$ cat config.mk
export PLATFORM = asap7
export DESIGN_NAME = vga_timing_gen
export DESIGN_NICKNAME = d
export VERILOG_FILES = /design/src/rtl/vga_timing_gen.sv
export SDC_FILE = /design/constraint.sdc
export NUM_CORES = 1
export LEC_CHECK = 0
export ABC_AREA = 1
export BUFFER_PORTS_ARGS = -buffer_cell BUFx2_ASAP7_75t_R
export CAP_MARGIN = 20
export CORE_MARGIN = 2.5
export CORE_UTILIZATION = 30
export CORNER = TC
export CTS_CLUSTER_SIZE = 10
export DETAILED_ROUTE_END_ITERATION = 10
export PLACE_DENSITY = 0.46
export SYNTH_ARGS = -nofsm -noshare
export SYNTH_HDL_FRONTEND = slang
export SYNTH_SLANG_ARGS = --single-unit
$ cat constraint.sdc
# times in ps, capacitances in fF
create_clock -name clk -period 1460 [get_ports clk]
set_input_delay 219 -clock clk [delete_from_list [all_inputs] [get_ports clk]]
set_output_delay 219 -clock clk [all_outputs]
set_load 2 [all_outputs]
$ cat src/rtl/vga_timing_gen.sv
// vga_timing_gen: runtime-reconfigurable VGA/VESA raster timing generator.
// Each axis runs active -> front porch -> sync -> back porch. New timing is
// staged by cfg_wr and takes effect only at the next frame boundary.
// Optional feature macro: VGA_FRAME_CNT_EN (enables the 16-bit frame counter).
module vga_timing_gen #(
    parameter int unsigned CW      = 12,
    parameter int unsigned H_ACT_D = 640,
    parameter int unsigned H_FP_D  = 16,
    parameter int unsigned H_SYN_D = 96,
    parameter int unsigned H_BP_D  = 48,
    parameter int unsigned V_ACT_D = 480,
    parameter int unsigned V_FP_D  = 10,
    parameter int unsigned V_SYN_D = 2,
    parameter int unsigned V_BP_D  = 33,
    parameter bit          HPOL_D  = 1'b0,
    parameter bit          VPOL_D  = 1'b0
) (
    input  logic          clk,
    input  logic          clr,
    input  logic          pix_ce,
    input  logic          cfg_wr,
    input  logic [CW-1:0] cfg_h_act,
    input  logic [CW-1:0] cfg_h_fp,
    input  logic [CW-1:0] cfg_h_syn,
    input  logic [CW-1:0] cfg_h_bp,
    input  logic [CW-1:0] cfg_v_act,
    input  logic [CW-1:0] cfg_v_fp,
    input  logic [CW-1:0] cfg_v_syn,
    input  logic [CW-1:0] cfg_v_bp,
    input  logic          cfg_hpol,
    input  logic          cfg_vpol,
    output logic          cfg_pending,
    output logic          cfg_err,
    output logic          hsync,
    output logic          vsync,
    output logic          vidon,
    output logic [CW-1:0] hc,
    output logic [CW-1:0] vc,
    output logic          line_start,
    output logic          frame_start,
    output logic [15:0]   frame_cnt
);

    // Totals need two extra bits so four CW-wide segments never overflow.
    localparam int unsigned TW = CW + 2;
    localparam logic [TW-1:0] TOT_MAX = TW'(1) << CW;

    typedef struct packed {
        logic [CW-1:0] h_act;
        logic [CW-1:0] h_fp;
        logic [CW-1:0] h_syn;
        logic [CW-1:0] h_bp;
        logic [CW-1:0] v_act;
        logic [CW-1:0] v_fp;
        logic [CW-1:0] v_syn;
        logic [CW-1:0] v_bp;
        logic          hpol;
        logic          vpol;
    } tcfg_t;

    localparam tcfg_t CFG_RST = '{
        h_act: CW'(H_ACT_D),
        h_fp:  CW'(H_FP_D),
        h_syn: CW'(H_SYN_D),
        h_bp:  CW'(H_BP_D),
        v_act: CW'(V_ACT_D),
        v_fp:  CW'(V_FP_D),
        v_syn: CW'(V_SYN_D),
        v_bp:  CW'(V_BP_D),
        hpol:  HPOL_D,
        vpol:  VPOL_D
    };

    // State registers
    logic [CW-1:0] h_q, v_q;
    tcfg_t         live_q, stage_q;

    // Next-state values
    logic [CW-1:0] h_n, v_n;
    tcfg_t         live_n, stage_n;
    logic          pend_n, err_n;
    logic          hsync_n, vsync_n, vidon_n, ls_n, fs_n;
    logic [CW-1:0] hc_n, vc_n;

    // Candidate config and its validity
    tcfg_t         cfg_in;
    logic [TW-1:0] h_tot_in, v_tot_in;
    logic          cfg_ok;

    // Decode helpers derived from the live timing
    logic [TW-1:0] h_tot, v_tot, hs_beg, hs_end, vs_beg, vs_end;
    logic [CW-1:0] h_last, v_last;
    logic          h_end, v_end, frame_end;
    logic          hs_act, vs_act;

    // Validate the incoming config write
    always_comb begin
        cfg_in = '{
            h_act: cfg_h_act, h_fp: cfg_h_fp, h_syn: cfg_h_syn, h_bp: cfg_h_bp,
            v_act: cfg_v_act, v_fp: cfg_v_fp, v_syn: cfg_v_syn, v_bp: cfg_v_bp,
            hpol:  cfg_hpol,  vpol: cfg_vpol
        };
        h_tot_in = TW'(cfg_h_act) + TW'(cfg_h_fp) + TW'(cfg_h_syn) + TW'(cfg_h_bp);
        v_tot_in = TW'(cfg_v_act) + TW'(cfg_v_fp) + TW'(cfg_v_syn) + TW'(cfg_v_bp);
        cfg_ok   = (cfg_h_act != '0) && (cfg_h_fp != '0) && (cfg_h_syn != '0) &&
                   (cfg_h_bp != '0)  && (cfg_v_act != '0) && (cfg_v_fp != '0) &&
                   (cfg_v_syn != '0) && (cfg_v_bp != '0) &&
                   (h_tot_in <= TOT_MAX) && (v_tot_in <= TOT_MAX);
    end

    // Segment boundaries and wrap points of the live timing
    always_comb begin
        h_tot     = TW'(live_q.h_act) + TW'(live_q.h_fp) + TW'(live_q.h_syn) + TW'(live_q.h_bp);
        v_tot     = TW'(live_q.v_act) + TW'(live_q.v_fp) + TW'(live_q.v_syn) + TW'(live_q.v_bp);
        hs_beg    = TW'(live_q.h_act) + TW'(live_q.h_fp);
        hs_end    = hs_beg + TW'(live_q.h_syn);
        vs_beg    = TW'(live_q.v_act) + TW'(live_q.v_fp);
        vs_end    = vs_beg + TW'(live_q.v_syn);
        h_last    = CW'(h_tot - TW'(1));
        v_last    = CW'(v_tot - TW'(1));
        h_end     = (h_q == h_last);
        v_end     = (v_q == v_last);
        frame_end = pix_ce && h_end && v_end;
        hs_act    = (TW'(h_q) >= hs_beg) && (TW'(h_q) < hs_end);
        vs_act    = (TW'(v_q) >= vs_beg) && (TW'(v_q) < vs_end);
    end

    // Next-state: counters, output decode, config staging and apply
    always_comb begin
        h_n     = h_q;
        v_n     = v_q;
        live_n  = live_q;
        stage_n = stage_q;
        pend_n  = cfg_pending;
        err_n   = cfg_err;
        hc_n    = hc;
        vc_n    = vc;
        hsync_n = hsync;
        vsync_n = vsync;
        vidon_n = vidon;
        ls_n    = 1'b0;
        fs_n    = 1'b0;

        if (pix_ce) begin
            h_n     = h_end ? '0 : h_q + CW'(1);
            if (h_end) begin
                v_n = v_end ? '0 : v_q + CW'(1);
            end
            hc_n    = h_q;
            vc_n    = v_q;
            hsync_n = hs_act ? live_q.hpol : ~live_q.hpol;
            vsync_n = vs_act ? live_q.vpol : ~live_q.vpol;
            vidon_n = (h_q < live_q.h_act) && (v_q < live_q.v_act);
            ls_n    = (h_q == '0);
            fs_n    = (h_q == '0) && (v_q == '0);
        end

        // Apply before capture so a same-cycle write lands only in staging
        if (frame_end && cfg_pending) begin
            live_n = stage_q;
            pend_n = 1'b0;
        end

        if (cfg_wr) begin
            if (cfg_ok) begin
                stage_n = cfg_in;
                pend_n  = 1'b1;
                err_n   = 1'b0;
            end else begin
                err_n   = 1'b1;
            end
        end
    end

    // State and registered outputs
    always_ff @(posedge clk) begin
        if (clr) begin
            h_q         <= '0;
            v_q         <= '0;
            live_q      <= CFG_RST;
            stage_q     <= CFG_RST;
            cfg_pending <= 1'b0;
            cfg_err     <= 1'b0;
            hc          <= '0;
            vc          <= '0;
            hsync       <= ~HPOL_D;
            vsync       <= ~VPOL_D;
            vidon       <= 1'b0;
            line_start  <= 1'b0;
            frame_start <= 1'b0;
        end else begin
            h_q         <= h_n;
            v_q         <= v_n;
            live_q      <= live_n;
            stage_q     <= stage_n;
            cfg_pending <= pend_n;
            cfg_err     <= err_n;
            hc          <= hc_n;
            vc          <= vc_n;
            hsync       <= hsync_n;
            vsync       <= vsync_n;
            vidon       <= vidon_n;
            line_start  <= ls_n;
            frame_start <= fs_n;
        end
    end

`ifdef VGA_FRAME_CNT_EN
    logic [15:0] fcnt_q;

    // Count frames in step with the frame_start pulse
    always_ff @(posedge clk) begin
        if (clr) begin
            fcnt_q <= '0;
        end else if (fs_n) begin
            fcnt_q <= fcnt_q + 16'd1;
        end
    end

    assign frame_cnt = fcnt_q;
`else
    assign frame_cnt = 16'd0;
`endif

endmodule

Word-level counts from Yosys, hierarchy flattened
Index checks and enable logic that the tools add are counted.
{"block": "word_totals", "ff_bits": 251, "latch_bits": 0, "ramBits": 0, "mem_bits_ro": 0, "in_bits": 102, "output_inout_bits": 47, "wordCells": 97, "memories": 0}
{"block": "op_classes", "addsub": 16, "n_mul": 0, "div_mod_pow": 0, "magnitude_cmp": 8, "eq_ne": 2, "shift": 0, "mux": 8, "bitwise": 3, "reduce_logical": 29}
{"operator": "nonzero test 12 bit", "count": 8}
{"operator": "adder 13 x 12 -> 14 bit", "count": 4}
{"operator": "adder 12 x 12 -> 13 bit", "count": 4}
{"operator": "adder 14 x 12 -> 14 bit", "count": 2}
{"operator": "less-or-equal comparator 14 x 13 -> 1 bit (second input constant)", "count": 2}
{"operator": "< comparator 12 x 14 -> 1 bit", "count": 2}
{"operator": "greater-or-equal comparator 12 x 13 -> 1 bit", "count": 2}
{"operator": "adder 12 x 1 -> 12 bit (second input constant)", "count": 2}
{"operator": "adder 12 bit", "count": 2}
{"operator": "equality test 12 bit", "count": 2}
{"operator": "logical NOT 12 bit", "count": 2}
{"operator": "< comparator 12 bit", "count": 2}
{"operator": "2-to-1 mux 12 bit", "count": 2}
{"operator": "subtractor 12 x 1 -> 12 bit (second input constant)", "count": 2}
{"operator": "logical AND 1 bit", "count": 16}
{"operator": "2-to-1 mux 1 bit", "count": 6}
{"operator": "AND reduction 2 bit", "count": 2}
{"operator": "NOT 1 bit", "count": 3}
{"operator": "OR reduction 2 bit", "count": 1}

Logic depth before layout (Yosys ltp)
Gate-level depths: netlist (run 1).
{"block": "depth", "word_depth": 12, "mapped_depth": 32, "ltp_nobuf": 30}

Least setup slack after synthesis (run 1)
No wires, ideal clock.
{"block": "synth_path", "kind": "register to register", "startpoint": "reg live_q[26] (netlist name)", "endpoint": "reg live_q[35] (netlist name)", "setup_ps": 20.6, "t_arrival_ps": 844.6, "required_ps": 1439.4, "slack_ps": 594.8, "stages_incl_launch_ff": 27, "n_path_buf": 2, "period_less_slack_ps": 865.2, "path_cell_list": "DFFHQNx1 NOR2x1 INVx1 FAx1 INVx1 FAx1 INVx1 FAx1 INVx1 FAx1 XOR2x2 FAx1 FAx1 XOR2x2 AND5x1 INVx1 AOI21x1 NAND2x1 AOI21x1 OAI21x1 NOR2x1 NAND3x1 NOR3x2 BUFx6f BUFx6f OAI21x1 NOR2x1"}
{"block": "synth_between", "elab_chain_cells": 7}
{"element": "start: declaration", "line": "76", "rtl": "tcfg_t live_q, stage_q;"}
{"element": "start signal: assignment", "line": "194", "rtl": "live_q <= live_n;"}
{"element": "adder 12 x 12 -> 13 bit"}
{"element": "adder 13 x 12 -> 14 bit"}
{"element": "adder 12 bit", "line": "114", "rtl": "v_tot = TW'(live_q.v_act) + TW'(live_q.v_fp) + TW'(live_q.v_syn) + TW'(live_q.v_bp);"}
{"element": "subtractor 12 x 1 -> 12 bit", "line": "120", "rtl": "v_last = CW'(v_tot - TW'(1));"}
{"element": "equality test 12 bit", "line": "122", "rtl": "v_end = (v_q == v_last);"}
{"element": "logical AND 1 bit", "line": "123", "rtl": "frame_end = pix_ce && h_end && v_end;"}
{"element": "logical AND 1 bit", "line": "159", "rtl": "if (frame_end && cfg_pending) begin"}
Every way passes these cells.
A chain may end at the register's enable or synchronous reset.

Worst setup path in the final report (run 1)
{"block": "layout_path", "startpoint": "reg live_q[26] (netlist name)", "endpoint": "reg live_q[53] (netlist name)"}
The elaborated chain is that of the path after synthesis.

==> metrics.cfg, run 1 <==
[run_status]
status = complete, no violations

[setup_path]
r2r_end = live_q[53]
crit_fanout = 61
arrival_ps = 1217
ff2ff_setup_slack_ps = 329
endpoint_kind = flip-flop
path_class = reg2reg
rr_startpoint = live_q[26]
startpoint_type = flip-flop
worst-r2r-cell-count = 26
worstPathRequired_ps = 1546

[sta]
holdWs_ps = 51.81
skew_ps = 14.13
setup_viol = 0
finalMaxSlewViolations = 0
worst_pin_slew_ps = 254.1
hold_violations = 0
relSlewSlack_pct = 20.59
fin_crit_ps = 1131
rsz0062_at_grt = no
max_freq_ghz = 0.8840
period_share_pct = 77.48
fin_setup_tns_ps = 0

[pwr]
ir_drop_v = 0.001034
leakage_nw = 314.1
power_density_mw_per_mm2 = 1789

[cts]
post-cts-setup-buffers = 0
clock_tree.root_cell = BUFx8
cts_tree = done
cts_resized = 0
clk_pin_slew_ps = 12
clk_latency_ps = 104
cts_hold_buf = 0
cts_buffer_depth = 3
cts.sinks = 251
htreeDepth = 1
numCtsBuffers = 29

[placement]
io_buffers = 132
gp_congestion = 0.5664
dp_hpwl_um = 6349
dp_cells = 3016

[grt]
grt_pass1_wl_um = 11560
grt_overflow = 0
grt_pass1_vias = 19585
grt.total_usage_pct = 6.691
grt_max_degree = 125

[synthesis]
yosys.area.top_type_share_pct = 23.78
synthDistinctLibCells = 44
synthArstFlopShare_pct = 0
syn_area_um2 = 307.8
synth_ff_type = DFFHQNx1
yosysWarnings = 1
synth_seq_area_share_pct = 23.78
synth_top_area_cell = DFFHQNx1
synthCells = 2683
ys_seq_elements = 251
synth_area_leaders = DFFHQNx1, NOR2x1, NAND2x1
avgSynthCellArea_um2 = 0.1147

[run]
cap_violations = 0

[routing]
wl_m2_um = 3568
viasPerCell = 6.907
first_iter_violations = 309
vias = 21054
m3WireLength_um = 3344
drc = 0
drtAntennaViolNets = 0
drt-pass1-iter-count = 4
wl_m4_um = 602
routed_wirelength_um = 7738
wl_per_cell_um = 2.539

[finish]
post-route-util_pct = 32.44
drive_above_1_share_pct = 17.24
syn_to_final_growth_pct = 6.429
n_antenna_cell = 0
fillCellCount = 4853
final_cells = 3048
nets = 2916

[floorplanning]
num_rows = 117
ios = 149
dieArea_mm2 = 0.001371
dieHeight_um = 37.03
fp.dieW_um = 37.03
core_area_mm2 = 0.001010
start_util_pct = 30.48

[worst_hold_path]
hold_class = reg2reg
min_from = stage_q[67]
whs_path_depth = 1
hold_end = stage_q[67]

worst max path at each step:
stage / from / end / slack [ps] / cells past startpoint
finish: live_q[26] / live_q[53] / 329 / 26
global route: live_q[26] / live_q[53] / 270 / 26
CTS: live_q[26] / live_q[80] / 337 / 25
detailed placement: live_q[26] / live_q[74] / 343 / 25
global placement: cfg_h_act[2] / stage_q[63] / 354 / 25
floorplan: live_q[26] / live_q[35] / 595 / 26
synth_stat cells, types with 17 or more instances:
library cell and n:
INVx1 451, NOR2x1 377, NAND2x1 373, DFFHQNx1 251, AOI21x1 247, OAI21x1 245
XOR2x2 94, BUFx2 91, OA21x2 64, FAx1 60, AO21x1 50, AND2x2 49
NAND3x1 38, AND3x1 29, OR4x1 28, XNOR2x2 23, MAJx2 21, NOR3x1 21
AND4x1 17
layout make-up:
class | count | area (µm²) | share of cell area (%)
clock buffers | 30 | 8.938 | 2.729
clock inverters | 2 | 0.4666 | 0.1424
inverters | 457 | 20.15 | 6.152
multi-input cells | 1859 | 204.9 | 62.56
flip-flops and latches | 251 | 73.19 | 22.34
well taps | 293 | 8.544 | 2.608
tie cells | 16 | 0.6998 | 0.2137
repair buffers | 140 | 10.66 | 3.254
placed cells by master, fill, tap and decap left out, drive strengths merged, types with 49 or more instances in the layout:
cell type / instances
AND2: 49
AO21: 50
AOI21: 247
BUF: 170
DFFHQN: 251
FA: 60
INV: 458
NAND2: 383
NOR2: 381
OA21: 64
OAI21: 245
XOR2: 94
stage by stage:
step	power (mW)	setup slack [ps]	cell area, µm²
3_3_place_gp	0.3747	354.4	318.2
2_1_floorplan	0.3529	594.8	308.4
5_1_grt	0.6063	269.6	327.6
3_5_place_dp	0.3752	343.4	318.2
6_report	0.5860	328.8	327.6
4_1_cts	0.5919	336.7	327.6
flip-flops by register name (all words and copies together), names as in the netlist:
| name | cells |
|---|---|
| cfg_pending | 1 |
| line_start | 1 |
| live_q | 98 |
| stage_q | 98 |
| vsync | 1 |
| cfg_err | 1 |
| hsync | 1 |
| h_q | 12 |
| frame_start | 1 |
| v_q | 12 |
| hc | 12 |
| vc | 12 |
| vidon | 1 |
logic make-up (layout without fill, tap and decap cells):
| group | after synthesis | count (layout) | share of synthesized area [%] |
|---|---|---|---|
| AND/OR/NAND/NOR | 989 | 989 | 30.40 |
| AO/OA/AOI/OAI | 672 | 672 | 25.20 |
| buffers and inverters | 572 | 629 | 9.626 |
| flip-flops | 251 | 251 | 23.78 |
| XOR/XNOR | 117 | 117 | 6.097 |
| adder cells (fa/ha/maj) | 81 | 81 | 4.875 |
| other | 1 | 16 | 0.01421 |
worst max-delay path, stage by stage (launching register included):
cell and delay (ps):
DFFHQNx1 66, NOR2x1 24, INVx1 17, FAx1 57, INVx1 27, FAx1 29
INVx1 18, FAx1 43, INVx1 46, FAx1 100, XOR2x2 53, FAx1 35
FAx1 70, AOI21x1 32, INVx1 18, AOI21x1 16, NOR2x1 22, OAI21x1 21
INVx1 17, OAI21x1 14, NAND2x1 15, NOR2x1 19, NAND3x1 71, NOR3x2 109
BUFx6f 74, OAI21x1 32, NOR2x1 14
layer usage:
| layer | vias to the layer above | global-route usage [%] | part of all wire [%] |
|---|---|---|---|
| M1 | 8498 | - | - |
| M2 | 11704 | 17.35 | 46 |
| M3 | 731 | 12.07 | 43 |
| M4 | 119 | 1.902 | 7.8 |
| M5 | 2 | 1.353 | 2.9 |
| M6 | 0 | 0 | 0 |
| M7 | - | 0 | 0 |
report_power, final:
part	leakage [nW]	total (mW)	internal, mW	switching [mW]
registers	54.9	0.228	0.223	0.00486
logic	245	0.141	0.0597	0.0814
clock network	14.4	0.217	0.130	0.0868
total	314	0.586	0.413	0.173
Power figures use the tool's default switching activity.
==> run 2: changes to the inputs <==
clock period = 1090 ps   (was 1460 ps; I/O delays follow)
==> run 2 against run 1 <==
- setup slack got worse by 240 ps
- fmax grew 13%
- first-iteration DRC count increased by 27%
- critical path depth is 2 lower
- die area is the same
- largest cell class unchanged
- sequential cell count unchanged
- register-to-register slack got worse by 240 ps
- sequential power rose by 34%
- cell count rose by 0.20%
- non-clock buffer count up 7
- clock-buffer cell count did not move
==> metrics.cfg, run 2 (synthesis results as in run 1) <==
[setup_path]
path_buf_inv = 3  ; was 7
crit_family = compound AO/OA/AOI/OAI gates  ; was adder cells
crit_fanout = 49  ; was 61
ff2ff_setup_slack_ps = 93  ; was 329 ps
worstPathRequired_ps = 1176  ; was 1546 ps
crit_path_frequent_cell = OAI21x1
endpoint_kind = flip-flop  ; unchanged
critPathSlowestCell = FAx1  ; was NOR3x2
path_class = reg2reg  ; unchanged
arrival_ps = 1083  ; was 1217 ps
cp_cell_sequence = INVx1 -> FAx1 -> INVx1 -> NAND2x1 -> AOI21x1 -> OAI21x1 -> NOR3x1 -> OAI21x1 -> OAI21x1 -> NAND2x2 -> OAI21x1 -> NAND2x1 -> OA211x2 -> AO21x1 -> FAx1 -> XOR2x2 -> XOR2x2 -> XOR2x2 -> XOR2x2 -> NAND3x2 -> NOR3x2 -> BUFx6f -> OAI21x1 -> NOR2x1
startpoint_type = flip-flop  ; unchanged
critPathMaxStageDelay_ps = 90  ; was 109 ps

[floorplanning]
start_util_pct = 30.48  ; unchanged
ios = 149  ; unchanged
core_area_mm2 = 0.001010  ; unchanged
num_rows = 117  ; unchanged
dieHeight_um = 37.03  ; unchanged
dieArea_mm2 = 0.001371  ; unchanged
fp.dieW_um = 37.03  ; unchanged

[grt]
grt.total_usage_pct = 6.739  ; was 6.691%
grt_max_degree = 89  ; was 125
grt_pass1_vias = 19741  ; was 19585
grt_pass1_wl_um = 11640  ; was 11560 µm
grt_overflow = 0  ; unchanged

[cts]
cts_resized = 0  ; unchanged
numCtsBuffers = 29  ; unchanged
clk_pin_slew_ps = 14  ; was 12 ps
clk_latency_ps = 103  ; was 104 ps
clock_tree.root_cell = BUFx8  ; unchanged
cts.sinks = 251  ; unchanged
cts_hold_buf = 0  ; unchanged
post-cts-setup-buffers = 0  ; unchanged
htreeDepth = 1  ; unchanged
cts_tree = done  ; unchanged
cts_buffer_depth = 3  ; unchanged

[finish]
final_cell_mix = INVx1, NOR2x1, NAND2x1, DFFHQNx1, AOI21x1  ; unchanged
reg_top3 = live_q (98), stage_q (98)  ; unchanged
drive_above_1_share_pct = 17.42  ; was 17.24%
syn_to_final_growth_pct = 6.751  ; was 6.429%
layout_commonest_cell = INVx1  ; unchanged
n_antenna_cell = 0  ; unchanged
final_area_um2 = 328.5  ; was 327.6 µm²
nets = 2923  ; was 2916

[placement]
dp_hpwl_um = 6415  ; was 6349 µm
dpl_cell_area_um2 = 318.9  ; was 318.2 µm²
io_buffers = 132  ; unchanged
gp_congestion = 0.5716  ; was 0.5664

[sta]
hold_violations = 0  ; unchanged
skew_ps = 16.27  ; was 14.13 ps
period_share_pct = 91.50  ; was 77.48%
max_freq_ghz = 1.003  ; was 0.8840 GHz
fin_setup_tns_ps = 0  ; unchanged
finalMaxSlewViolations = 0  ; unchanged
relSlewSlack_pct = 20.56  ; was 20.59%
fin_crit_ps = 997.3  ; was 1131 ps
worst_pin_slew_ps = 254.2  ; was 254.1 ps
setup_viol = 0  ; unchanged
rsz0062_at_grt = no  ; unchanged

[routing]
drt-pass1-iter-count = 4  ; unchanged
wl_per_cell_um = 2.546  ; was 2.539 µm
drc = 0  ; unchanged
viasPerCell = 6.956  ; was 6.907
drtAntennaViolNets = 0  ; unchanged
vias = 21243  ; was 21054
routed_wirelength_um = 7777  ; was 7738 µm
first_iter_violations = 392  ; was 309

[pwr]
pwr-share-clk_pct = 36.4  ; was 37.0%
power_mw = 0.7816  ; was 0.5860 mW
comb_power_share_pct = 24.5  ; was 24.1%
ir_drop_v = 0.001403  ; was 0.001034 V
p_switching_mw = 0.2291  ; was 0.1731 mW
netSwitchingFraction_pct = 29.31  ; was 29.54%
pwr-share-seq_pct = 39.0  ; was 38.8%
power_density_mw_per_mm2 = 2379  ; was 1789 mW/mm²
leakage_nw = 316.3  ; was 314.1 nW
power.internal_mw = 0.5522  ; was 0.4126 mW

[worst_hold_path]
hold_class = reg2reg  ; unchanged

[run]
cap_violations = 0  ; unchanged

[run_status]
status = complete, no violations  ; unchanged

[run 2: path summary, 6_finish.rpt]
path               start          end  depth (start not counted)
max           live_q[87]   live_q[17]                         24
min          stage_q[27]  stage_q[27]                          1
max reg2reg   live_q[87]   live_q[17]                         24
min reg2reg  stage_q[27]  stage_q[27]                          1
[run 2: cell type report]
class	count	area, µm²
fill	4876	681.3
multi-input combinational	1859	204.9
sequential	251	73.19
inverter	457	20.15
timing repair buffer	147	11.80
clock buffer	30	8.938
tap	293	8.544
tie	16	0.6998
clock inverter	1	0.3208
[run 2: metal layers]
metal	wire length [µm]	vias to the layer above	GRT usage, %
M7	0	-	0
M1	-	8509	-
M3	3298	784	11.97
M2	3548	11819	17.35
M4	675	127	2.213
M6	1	0	0
M5	253	4	1.446
[run 2: through the flow]
stage	instances	util [%]	hold slack [ps]	setup slack [ps]
5_1_grt	3054	32.53	53.33	51.29
3_5_place_dp	3022	31.57	52.19	117.3
6_report	3054	32.53	51.86	92.70
4_1_cts	3053	32.49	52.20	109.8
3_3_place_gp	3022	31.57	51.66	124.4
2_1_floorplan	2698	-	50.14	224.8
[run 2: power by group through the flow]
stage	Combinational, mW	Clock [mW]	Sequential (mW)
5_1_grt	0.202	0.301	0.305
3_5_place_dp	0.192	0	0.312
6_report	0.192	0.285	0.305
2_1_floorplan	0.162	0	0.310
3_3_place_gp	0.191	0	0.312
4_1_cts	0.193	0.291	0.305
==> run 3: changes to the inputs <==
ABC_AREA = not set   (was 1)
GPL_TIMING_DRIVEN = 0   (was not set)
PLACE_DENSITY = 0.48   (was 0.46)
clock period = 910 ps   (was 1090 ps; I/O delays follow)
==> run 3 against run 2 <==
- cell area shrank 3.5%
- cell count decreased by 8.8%
- non-clock buffer count rose by 205
- combinational power up 28%
- die area shrank 7.5%
- utilization increased by 1.8 points
- global-route usage grew 0.59 points
- register-to-register slack worse by 87 ps
==> metrics.cfg, run 3 <==
[run_status]
status = complete, no violations  ; unchanged

[worst_hold_path]
hold_class = reg2reg  ; unchanged
whs_path_depth = 1  ; unchanged
hold_end = hc[0]  ; was stage_q[27]
min_from = hc[0]  ; was stage_q[27]

[sta]
finalMaxSlewViolations = 0  ; unchanged
max_freq_ghz = 1.106  ; was 1.003 GHz
skew_ps = 14.02  ; was 16.27 ps
relSlewSlack_pct = 54.27  ; was 20.56%
period_share_pct = 99.33  ; was 91.50%
setup_viol = 0  ; unchanged
rsz0062_at_grt = yes  ; was no
worst_pin_slew_ps = 146.3  ; was 254.2 ps
fin_crit_ps = 903.9  ; was 997.3 ps
hold_violations = 0  ; unchanged
fin_setup_tns_ps = 0  ; unchanged

[routing]
routed_wirelength_um = 8127  ; was 7777 µm
drc = 0  ; unchanged
drtAntennaViolNets = 0  ; unchanged
viasPerCell = 7.787  ; was 6.956
vias = 21688  ; was 21243
wl_per_cell_um = 2.918  ; was 2.546 µm
drt-pass1-iter-count = 4  ; unchanged
first_iter_violations = 566  ; was 392

[floorplanning]
start_util_pct = 30.42  ; was 30.48%
ios = 149  ; unchanged
num_rows = 112  ; was 117
dieHeight_um = 35.61  ; was 37.03 µm
core_area_um2 = 924.3  ; was 0.001010 mm²
fp.dieW_um = 35.61  ; was 37.03 µm
dieArea_mm2 = 0.001268  ; was 0.001371 mm²

[cts]
clk_pin_slew_ps = 13  ; was 14 ps
cts_buffer_depth = 3  ; unchanged
numCtsBuffers = 29  ; unchanged
cts_tree = done  ; unchanged
clock_tree.root_cell = BUFx8  ; unchanged
clk_latency_ps = 103  ; about the same
htreeDepth = 1  ; unchanged
cts.sinks = 251  ; unchanged

[finish]
n_antenna_cell = 0  ; unchanged
reg_top3 = live_q (98), stage_q (98)  ; unchanged
fillCellCount = 4485  ; was 4876
nets = 2665  ; was 2923
final_cell_mix = INVx1, BUFx2, DFFHQNx1, OA211x2, NAND2x1  ; was INVx1, NOR2x1, NAND2x1, DFFHQNx1, AOI21x1
syn_to_final_growth_pct = 12.78  ; was 6.751%
layout_commonest_cell = INVx1  ; unchanged
seqCellArea_um2 = 73.21  ; was 73.19 µm²
drive_above_1_share_pct = 44.45  ; was 17.42%
multi_input_area_um2 = 181.1  ; was 204.9 µm²
post-route-util_pct = 34.31  ; was 32.53%

[grt]
grt_max_degree = 15  ; was 89
grt.total_usage_pct = 7.332  ; was 6.739%
grt_pass1_wl_um = 11640  ; about the same
grt_overflow = 0  ; unchanged
grt_pass1_vias = 18980  ; was 19741

[placement]
dp_hpwl_um = 6668  ; was 6415 µm
io_buffers = 132  ; unchanged
gp_congestion = 0.5701  ; was 0.5716

[synthesis]
synth_seq_area_share_pct = 26.03  ; was 23.78%
yosys.area.top_type_share_pct = 26.03  ; was 23.78%
synth_ff_type = DFFHQNx1  ; unchanged
synth_most_common_cell = INVx1  ; unchanged
ys_seq_elements = 251  ; unchanged
yosysWarnings = 1  ; unchanged
yosys-top-cells-count = INVx1, DFFHQNx1, OA211x2, NAND2x1, BUFx2  ; was INVx1, NOR2x1, NAND2x1, DFFHQNx1, AOI21x1
synthCells = 2274  ; was 2683
synth_top_area_cell = DFFHQNx1  ; unchanged
synthDistinctLibCells = 47  ; was 44
synth_area_leaders = DFFHQNx1, OA211x2, XNOR2x2  ; was DFFHQNx1, NOR2x1, NAND2x1
synthArstFlopShare_pct = 0  ; unchanged
syn_area_um2 = 281.2  ; was 307.8 µm²
avgSynthCellArea_um2 = 0.1236  ; was 0.1147 µm²

[pwr]
power_mw = 0.9801  ; was 0.7816 mW
power_density_mw_per_mm2 = 3091  ; was 2379 mW/mm²
ir_drop_v = 0.001565  ; was 0.001403 V
leakage_nw = 337.0  ; was 316.3 nW

[setup_path]
worstPathRequired_ps = 998  ; was 1176 ps
ff2ff_setup_slack_ps = 6  ; was 93 ps
crit_fanout = 10  ; was 49
startpoint_type = flip-flop  ; unchanged
r2r_end = live_q[72]  ; was live_q[17]
arrival_ps = 991  ; was 1083 ps
path_class = reg2reg  ; unchanged
rr_startpoint = live_q[38]  ; was live_q[87]
worst-r2r-cell-count = 26  ; was 24
endpoint_kind = flip-flop  ; unchanged

[run]
cap_violations = 0  ; unchanged

## run 3: worst max path at each step
stage	slack (ps)	start	cells after the start	endpoint
6_report	6	live_q[38]	26	live_q[72]
3_5_place_dp	-138	live_q[74]	22	live_q[72]
5_1_grt	-25	live_q[38]	22	live_q[72]
3_3_place_gp	-139	live_q[74]	22	live_q[60]
2_1_floorplan	-7	live_q[86]	22	live_q[87]
4_1_cts	-1	live_q[38]	24	live_q[57]
## run 3: cell families (layout without fill, tap and decap cells)
family / Yosys count / in the layout / synth area share (%)
AO/OA/AOI/OAI: 500 / 501 / 21.61
XOR/XNOR: 185 / 185 / 10.57
adder cells (fa/ha/maj): 168 / 168 / 9.396
buffers and inverters: 512 / 726 / 9.920
flip-flops: 251 / 251 / 26.03
other: 1 / 16 / 0.01556
AND/OR/NAND/NOR: 657 / 657 / 22.46
## run 3: final cells by class
class / count / area share, %
Buffer: 170 / 4.621
Clock buffer: 30 / 2.819
Clock inverter: 2 / 0.1471
Inverter: 342 / 4.736
Multi-Input combinational cell: 1511 / 57.10
Sequential cell: 251 / 23.09
Tap cell: 281 / 2.584
Tie cell: 16 / 0.2207
Timing Repair Buffer: 182 / 4.690
## run 3: metal layers
layer  wire (µm)  vias to the layer above  track usage (%)  share of wire, %
M1             -                     8210                -                 -
M2          3372                    12277            17.59                41
M3          3830                     1087            14.56                47
M4           750                      112            2.158               9.2
M5           173                        2            1.169               2.1
M6             0                        0                0                 0
M7             0                        -                0                 0
## run 3: power breakdown
group / internal [mW] / switching (mW) / leakage [nW]
Combinational: 0.124 / 0.121 / 267
Sequential: 0.372 / 0.0165 / 55.1
Clock: 0.209 / 0.137 / 14.4
## run 3: what timing repair did
action / in CTS / in global routing
gates cloned: 1 / 5
pin swaps: 25 / 43
setup buffers: 26 / 19
endpoints found under the setup margin: 123 / 108
resized for setup: 16 / 61
hold buffers: 0 / 0
## run 3: worst max-delay path, cell delays in order (launching register included)
cell and delay (ps):
DFFHQNx1 60, OR2x2 27, FAx1 45, INVx1 24, FAx1 25, INVx1 18
FAx1 29, INVx1 26, FAx1 43, BUFx3 32, INVx3 8, OA211x2 31
AO31x2 23, OR4x1 41, AO21x1 31, AO211x2 25, AO22x2 27, BUFx6f 20
XNOR2x2 35, BUFx3 21, AO221x1 35, AOI221x1 40, AO21x2 44, AO211x2 42
BUFx4f 36, OR4x1 48, OA211x2 41
## run 3: through the flow
stage	hold WS, ps	setup slack [ps]	std cells	area (µm²)
after detailed placement	67.18	-138.0	2702	300.0
final	62.62	6.132	2785	317.1
after global placement	66.44	-138.8	2702	300.0
after floorplan	50.43	-6.917	2289	282.2
after global routing	64.14	-24.84	2785	317.1
after CTS	61.65	-1.469	2761	312.4
